[src/rtl/response_logger_pkg.sv]
// Shared types and constants for the response logger.
// Holds the controller state encoding and the MISR polynomial/seed.
package response_logger_pkg;

  typedef enum logic [1:0] {IDLE, CAPTURE, DUMP, DONE} logger_state_t;

  localparam logic [7:0] MISR_POLY = 8'h1D;
  localparam logic [7:0] MISR_SEED = 8'hFF;

endpackage

[src/rtl/misr_step.sv]
// One combinational MISR step: rotate left, fold the polynomial in when the
// outgoing MSB is set, then XOR the zero-extended sample.
// Ports:
//   sig      : current signature
//   data     : sample being compacted
//   sig_next : signature after absorbing data
module misr_step #(
  parameter int unsigned     SIGW = 8,
  parameter int unsigned     DW   = 3,
  parameter logic [SIGW-1:0] POLY = 'h1D
) (
  input  logic [SIGW-1:0] sig,
  input  logic [DW-1:0]   data,
  output logic [SIGW-1:0] sig_next
);

  assign sig_next = {sig[SIGW-2:0], sig[SIGW-1]}
                  ^ ({SIGW{sig[SIGW-1]}} & POLY)
                  ^ SIGW'(data);

endmodule

[src/rtl/response_logger.sv]
// Captures applied-vector/response samples into a small buffer, compacts them
// into a MISR signature, then replays the buffer over a valid/ready port.
// Ports:
//   clk, reset_n           : clock, async active-low reset
//   start                  : clear and begin a capture (any state)
//   in_valid/in_ready      : sample handshake; in_data sample, in_last ends run
//   rd_valid/rd_ready      : readback handshake; rd_data stored sample
//   count                  : samples captured this run
//   signature              : running MISR value
//   done                   : run captured and fully read back
module response_logger
  import response_logger_pkg::*;
#(
  parameter int unsigned DW    = 3,
  parameter int unsigned DEPTH = 8,
  parameter int unsigned SIGW  = 8
) (
  input  logic                       clk,
  input  logic                       reset_n,
  input  logic                       start,
  input  logic                       in_valid,
  output logic                       in_ready,
  input  logic [DW-1:0]              in_data,
  input  logic                       in_last,
  output logic                       rd_valid,
  input  logic                       rd_ready,
  output logic [DW-1:0]              rd_data,
  output logic [$clog2(DEPTH+1)-1:0] count,
  output logic [SIGW-1:0]            signature,
  output logic                       done
);

  localparam int unsigned CW = $clog2(DEPTH + 1);
  localparam int unsigned AW = $clog2(DEPTH);

  logger_state_t state_q, state_d;

  // count_q doubles as the write pointer: entries are written in order from 0.
  logic [CW-1:0]   count_q;
  logic [CW-1:0]   rptr_q;
  logic [SIGW-1:0] sig_q;
  logic [SIGW-1:0] sig_next;
  logic [DW-1:0]   mem_q [DEPTH];

  logic accept;
  logic rd_fire;
  logic last_read;

  assign accept    = in_valid && in_ready;
  assign rd_fire   = rd_valid && rd_ready;
  assign last_read = (rptr_q == count_q - CW'(1));

  misr_step #(
    .SIGW (SIGW),
    .DW   (DW),
    .POLY (SIGW'(MISR_POLY))
  ) u_misr_step (
    .sig      (sig_q),
    .data     (in_data),
    .sig_next (sig_next)
  );

  // State register.
  always_ff @(posedge clk or negedge reset_n) begin
    if (!reset_n) begin
      state_q <= IDLE;
    end else begin
      state_q <= state_d;
    end
  end

  // Next-state logic; start wins over any simultaneous accept or read.
  always_comb begin
    state_d = state_q;
    if (start) begin
      state_d = CAPTURE;
    end else begin
      unique case (state_q)
        IDLE:    state_d = IDLE;
        CAPTURE: begin
          if (accept && (in_last || count_q == CW'(DEPTH - 1))) state_d = DUMP;
        end
        DUMP:    begin
          if (rd_fire && last_read) state_d = DONE;
        end
        DONE:    state_d = DONE;
        default: state_d = IDLE;
      endcase
    end
  end

  // Output logic.
  always_comb begin
    in_ready = (state_q == CAPTURE);
    rd_valid = (state_q == DUMP) && (rptr_q < count_q);
    done     = (state_q == DONE);
    rd_data  = '0;
    if (rd_valid) rd_data = mem_q[rptr_q[AW-1:0]];
  end

  // Pointers and signature.
  always_ff @(posedge clk or negedge reset_n) begin
    if (!reset_n) begin
      count_q <= '0;
      rptr_q  <= '0;
      sig_q   <= SIGW'(MISR_SEED);
    end else if (start) begin
      count_q <= '0;
      rptr_q  <= '0;
      sig_q   <= SIGW'(MISR_SEED);
    end else if (accept) begin
      count_q <= count_q + CW'(1);
      sig_q   <= sig_next;
    end else if (rd_fire) begin
      rptr_q  <= rptr_q + CW'(1);
    end
  end

  // Sample storage; contents are don't-care after reset so no reset branch.
  always_ff @(posedge clk) begin
    if (accept && !start) mem_q[count_q[AW-1:0]] <= in_data;
  end

  assign count     = count_q;
  assign signature = sig_q;

endmodule
[config.mk]
export PLATFORM = ihp-sg13g2
export DESIGN_NAME = response_logger
export DESIGN_NICKNAME = d
export VERILOG_FILES = /design/src/rtl/response_logger_pkg.sv /design/src/rtl/misr_step.sv /design/src/rtl/response_logger.sv
export SDC_FILE = /design/constraint.sdc
export NUM_CORES = 1
export LEC_CHECK = 0
export ABC_AREA = 0
export CORE_MARGIN = 20
export CORE_UTILIZATION = 40
export DETAILED_ROUTE_END_ITERATION = 8
export DONT_BUFFER_PORTS = 1
export GPL_ROUTABILITY_DRIVEN = 0
export GPL_TIMING_DRIVEN = 0
export PLACE_DENSITY = 0.68
export SYNTH_ARGS = -nofsm -noshare
export SYNTH_HDL_FRONTEND = slang
export SYNTH_SLANG_ARGS = --single-unit
[constraint.sdc]
create_clock -name clk -period 1.94 [get_ports clk]
set_input_delay 0.097 -clock clk [delete_from_list [all_inputs] [get_ports clk]]
set_output_delay 0.097 -clock clk [all_outputs]
set_load 0.005 [all_outputs]
==> summary.txt, run 1 <==
Status - finished, final reports clean
Placed Cells - 243
Core box area - 9430 um^2
Critical path launch point - count[0]
Warnings, synthesis - 1
Syn avg cell area - 19.4 um^2
Worst skew pair latency - 230 ps
Iter 0 DRT Violations - 38
Num CTS Buffers - 9
DR DRC count - 0
Pre-Repair DR Iteration Count - 4
WL final - 7080 um
Crit-path max FO - 8
# hold bufs at CTS - 2
Hold slack - 8.97 ps
WS Path Type - reg -> out
Ys flop type - dfrbpq_1
Worst-Margin Slew - 362 ps
Sequential share of the synthesized area - 51.0%
Std cell rows - 25
H-tree levels - 3
RR Startpoint - count[0]
Vias in the first global route - 1,638
Final Hold Vio Count - 0
Die ar. - 19,700 um^2
# IOs - 27
PortBufs - 0
GRT Resource Usage Total - 5.26%
HP Start - rd_ready
Fin nets - 268
Min-Delay Path Depth - 2
Grt Metal4 use - 0%
Area Growth Syn to Fin - 11.7%
DR vias - 1,508
CTS tree - built
Grt peak-use layer - Metal2
Initial Utilization - 42.7%
CP startpoint kind - flop
Worst VDD drop - 2.97 mV
CTS clk-pin slew, worst paths - 40 ps
Largest net degree at the start of global routing - 19
Synthesized flop and latch total - 42
First-pass GRT wire length - 11,100 um
Netlist cell types - 28
Commonest cells post-synth - dfrbpq_1 (42), mux2_1 (30), nor2_1 (21)
Leak - 0.327 uW
Dominant cells by area after synthesis - dfrbpq_1 (51%), mux2_1 (13%), mux4_1 (5.7%)
Metal2 Use GR - 12.9%
Post-CTS setup repair buffer count - 0
Tmin final - 1480 ps
Maxcap violations - 0
GR Util Metal3 - 8.63%
Clock sink count - 42
Metal2 wire length - 3740 um
Routed Antenna Nets - 0
Area leader, netlist - dfrbpq_1
Cell count after synthesis - 208
CTS Root Buffer Type - buf_4
Crit share post-route - 76.3%
Max-slew headroom - 85.6%
Unrepaired setup endpoints after global routing - false
Critical Path Sink Type - output port
Pins over their fanout limit - 0
DP HPWL - 5370 um
Post-synth top area share - 51.0%
Post_cts resized - 0
Metal4 wire length - 20 um
Fmax - 676 MHz
Max Clock Skew - 5.84 ps
DR WL Metal3 - 3320 um
Die W - 140 um
Initial antenna violation count - 0
Most common cell in the netlist - dfrbpq_1
Share of cells above drive strength 1 - 6.46%
Tapcells - 0
Setup tns final - 0 ps
CTS Buffer Depth - 2
Worst hold path class - in -> reg
Slew Limit Fails - 0
Reg2Reg Depth - 8
ANT cells - 0
Worst EP arrival - 1380 ps
Remaining global-route overflow - 0
Die Y - 140 um
Cell area power density - 424 nW/um^2
Post-Syn Area - 4030 um^2
Setup violations, final - 0
Vias/cell - 5.73
WL/cell - 26.9 um
Worst Path Required - 1840 ps
Layout Cells excl Fill - 263
## per-stage QoR
step	cell area (um^2)	setup slack [ps]	power, uW	util, %
2_1_floorplan	4200	850	1490	-
3_3_place_gp	4200	651	1520	44.5
3_5_place_dp	4290	495	1540	45.4
4_1_cts	4480	423	1930	47.5
5_1_grt	4510	299	1990	47.8
6_report	4510	460	1910	47.8
## area by class of cell
cell class                 count  area (um^2)
buffer                        10          140
fill                         557         4930
multi-input combinational    142         1760
sequential                    42         2060
clock inverter                 6         32.7
tie                           24          174
timing repair buffer          17          142
clock buffer                   9          131
inverter                      13         70.8
## flip-flops by register name, summed over array words and instances (netlist names)
name	flops
count	4
mem_q	24
rptr_q	4
signature	8
state_q	2
## kinds of logic after synthesis
family	after synthesis	synth area share (%)
XOR/XNOR	12	4.32
AO/OA/AOI/OAI	16	3.91
flip-flops	42	51.0
multiplexers	36	19.2
AND/OR/NAND/NOR	78	16.2
other	1	0.180
buffers and inverters	23	5.22
## worst max-delay path, cell delays in order (launching register included)
cell and delay (ps):
dfrbpq_1 230, buf_8 100, buf_1 160, nor2b_2 160, nand2_1 60, a221oi_1 130
nand2b_2 180, and2_1 130
## placed cells by master (no fill, tap or decap), types with 2 or more instances in the layout
| cell | instances |
|---|---|
| a21oi_1 | 7 |
| a22oi_1 | 2 |
| and2_1 | 5 |
| buf_1 | 20 |
| buf_4 | 9 |
| buf_8 | 4 |
| dfrbpq_1 | 42 |
| dlygate4sd3_1 | 2 |
| inv_1 | 19 |
| mux2_1 | 30 |
| mux4_1 | 6 |
| nand2_1 | 18 |
| nand2b_1 | 7 |
| nand3_1 | 3 |
| nor2_1 | 21 |
| nor2b_1 | 10 |
| nor3_1 | 8 |
| o21ai_1 | 5 |
| tiehi | 24 |
| xnor2_1 | 10 |
| xor2_1 | 2 |
## power breakdown
| group | internal, uW | switching, uW |
|---|---|---|
| Clock | 180 | 201 |
| Sequential | 1300 | 40.3 |
| Combinational | 112 | 80.4 |
## per-layer routing
metal,part of all wire [%],vias to the layer above
Metal1,-,818
Metal2,53,682
Metal3,47,8
Metal4,0.28,0
Metal5,0,-
## final timing paths
| path | end | slack [ps] |
|---|---|---|
| max in group asynchronous | signature[4] | 1070 |
| setup / recovery | rd_data[0] | 460 |
| min in group asynchronous | state_q[0] | 590 |
| setup reg to reg | rptr_q[2] | 480 |
| hold reg to reg | signature[7] | 310 |
| hold / removal | rptr_q[3] | 9 |
Power figures use the tool's default switching activity.
==> run 2: changes to the inputs <==
--- a/config.mk
+++ b/config.mk
@@ -5,14 +5,14 @@
 export SDC_FILE = /design/constraint.sdc
 export NUM_CORES = 1
 export LEC_CHECK = 0
-export ABC_AREA = 0
+export ABC_AREA = 1
 export CORE_MARGIN = 20
 export CORE_UTILIZATION = 40
 export DETAILED_ROUTE_END_ITERATION = 8
 export DONT_BUFFER_PORTS = 1
 export GPL_ROUTABILITY_DRIVEN = 0
 export GPL_TIMING_DRIVEN = 0
-export PLACE_DENSITY = 0.68
+export PLACE_DENSITY = 0.7
 export SYNTH_ARGS = -nofsm -noshare
 export SYNTH_HDL_FRONTEND = slang
 export SYNTH_SLANG_ARGS = --single-unit
==> constraint.sdc (replaced) <==
create_clock -name clk -period 1.3 [get_ports clk]
set_input_delay 0.065 -clock clk [delete_from_list [all_inputs] [get_ports clk]]
set_output_delay 0.065 -clock clk [all_outputs]
set_load 0.005 [all_outputs]
==> summary.txt, run 2 <==
Area Growth Syn to Fin - 14.4%
Worst hold path class - in -> reg
First-pass GRT wire length - 11,400 um
Most frequent cells in the layout - nand2_1 (54), dfrbpq_1 (36), o21ai_1 (34)
GRT Resource Usage Total - 5.27%
Initial antenna violation count - 0
H-tree levels - 3
CP startpoint kind - flop
Fin nets - 328
Commonest cells post-synth - nand2_1 (54), dfrbpq_1 (42), o21ai_1 (34)
Worst VDD drop - 8.78 mV
Number of fill cells - 559
# IOs - 27
Multi-input combinational cell area - 1670 um^2
Area leader, netlist - dfrbpq_1
Core box area - 9340 um^2
Max Clock Skew - 3.47 ps
Post-synth top area share - 52.0%
Crit-path max FO - 8
Die Y - 139 um
Status - finished, final reports clean
Final Hold Vio Count - 0
Maxcap violations - 0
Cell area power density - 688 nW/um^2
Max-slew headroom - 90.2%
Setup violations, final - 0
CTS tree - built
Tapcells - 0
Fmax - 829 MHz
WL final - 7260 um
CTS clk-pin slew, worst paths - 40 ps
Hold slack - 62.5 ps
Vias in the first global route - 1,780
Layout Utilization - 48.5%
Crit share post-route - 92.7%
Tmin final - 1210 ps
Std cell rows - 25
DR vias - 1,796
Worst-Margin Slew - 245 ps
Worst EP arrival - 1300 ps
Pre-Repair DR Iteration Count - 4
Most common cell in the netlist - nand2_1
Die W - 139 um
Worst Path Required - 1400 ps
Max reg flops - 24
Share of cells above drive strength 1 - 14.2%
Setup tns final - 0 ps
Vias/cell - 5.56
Critical Path Sink Type - flop
Register area - 2070 um^2
ANT cells - 0
Pins over their fanout limit - 0
PortBufs - 0
Dominant cells by area after synthesis - dfrbpq_1 (52%), nand2_1 (9.9%), o21ai_1 (7.8%)
Iter 0 DRT Violations - 106
CTS Buffer Depth - 2
Remaining global-route overflow - 0
Warnings, synthesis - 1
DR DRC count - 0
CTS Root Buffer Type - buf_4
Synthesized flop and latch total - 42
Largest net degree at the start of global routing - 19
Commonest non-fill, non-tap cell in the layout - nand2_1
DP HPWL - 5390 um
Post-Syn Area - 3960 um^2
WL/cell - 22.5 um
Die ar. - 19,500 um^2
WS Path Type - reg -> reg
Clock sink count - 42
Syn avg cell area - 14.9 um^2
Netlist cell types - 27
Slew Limit Fails - 0
Cell count after synthesis - 265
Sequential share of the synthesized area - 52.0%
Initial Utilization - 42.3%
Num CTS Buffers - 9
Worst skew pair latency - 230 ps
Leak - 0.319 uW
Routed Antenna Nets - 0
Ys flop type - dfrbpq_1
-- run 2: changes by cell type after synthesis, moves of 5 or more --
| cell | delta |
|---|---|
| nand3_1 | +9 |
| nor2_2 | +6 |
| nand2_2 | +7 |
| nor3_1 | -6 |
| o21ai_1 | +29 |
| mux2_1 | -30 |
| nand2_1 | +36 |
| and2_1 | -5 |
| nor2b_1 | -8 |
| a21oi_1 | +7 |
| inv_1 | +16 |
| mux4_1 | -6 |
-- run 2: critical path: stages (launching register included) --
cell and delay, ps:
dfrbpq_2 200, inv_4 30, nor2_2 80, nand2_2 100, nor2_2 100, inv_2 60, buf_8 80, buf_4 90
nor2_2 100, nand2_2 120, o21ai_1 120
-- run 2: kinds of logic (layout without fill, tap and decap cells) --
family	count (synthesis)	count (layout)	share of synthesized area, %
flip-flops	42	42	52.0
XOR/XNOR	9	9	3.30
other	1	24	0.183
AND/OR/NAND/NOR	124	124	26.2
buffers and inverters	36	71	5.82
AO/OA/AOI/OAI	53	53	12.5
-- run 2: what timing repair did --
action	CTS	global route
setup buffers	1	6
hold buffers	5	0
pin swaps	2	8
setup endpoints to repair	15	14
gates resized for setup	7	11
endpoints found under the hold margin	24	0
-- run 2: cell type report --
class	count	share of cell area (%)
Buffer	4	1.08
Clock buffer	9	2.88
Clock inverter	6	0.721
Inverter	32	4.13
Multi-Input combinational cell	186	36.9
Sequential cell	42	45.7
Tie cell	24	3.85
Timing Repair Buffer	20	4.73
-- run 2: where the power goes --
part	total, uW	internal, uW	switching [uW]
sequential	2090	2010	87.1
combinational	452	189	263
clock	569	268	301
total	3120	2460	651
-- run 2: final timing paths --
kind                            cells past startpoint   startpoint      endpoint  slack (ps)
max in group asynchronous                           3      reset_n  signature[5]         540
worst min register to register                      2  mem_q[5][2]   mem_q[5][2]         290
worst min-delay path                                4     rd_ready     rptr_q[0]          60
worst max-delay path                               10   state_q[0]   mem_q[4][1]          90
min in group asynchronous                           2      reset_n  signature[6]         440
worst max register to register                     10   state_q[0]   mem_q[4][1]          90
-- run 2: through the flow --
step                      instance area, um^2  setup slack (ps)  total power (uW)  instances
after floorplan                          4120               280              2410        288
after global placement                   4120               115              2500        288
after detailed placement                 4160             -85.5              2520        293
after CTS                                4430              6.56              3110        314
after global routing                     4530             -7.09              3260        323
final                                    4530              94.3              3120        323
-- run 2: layer usage --
metal / GRT usage, % / wire [um] / vias up
Metal4: 0 / 70 / 0
Metal1: - / - / 967
Metal3: 8.32 / 3190 / 24
Metal2: 13.4 / 4000 / 805
Metal5: 0 / 0 / -
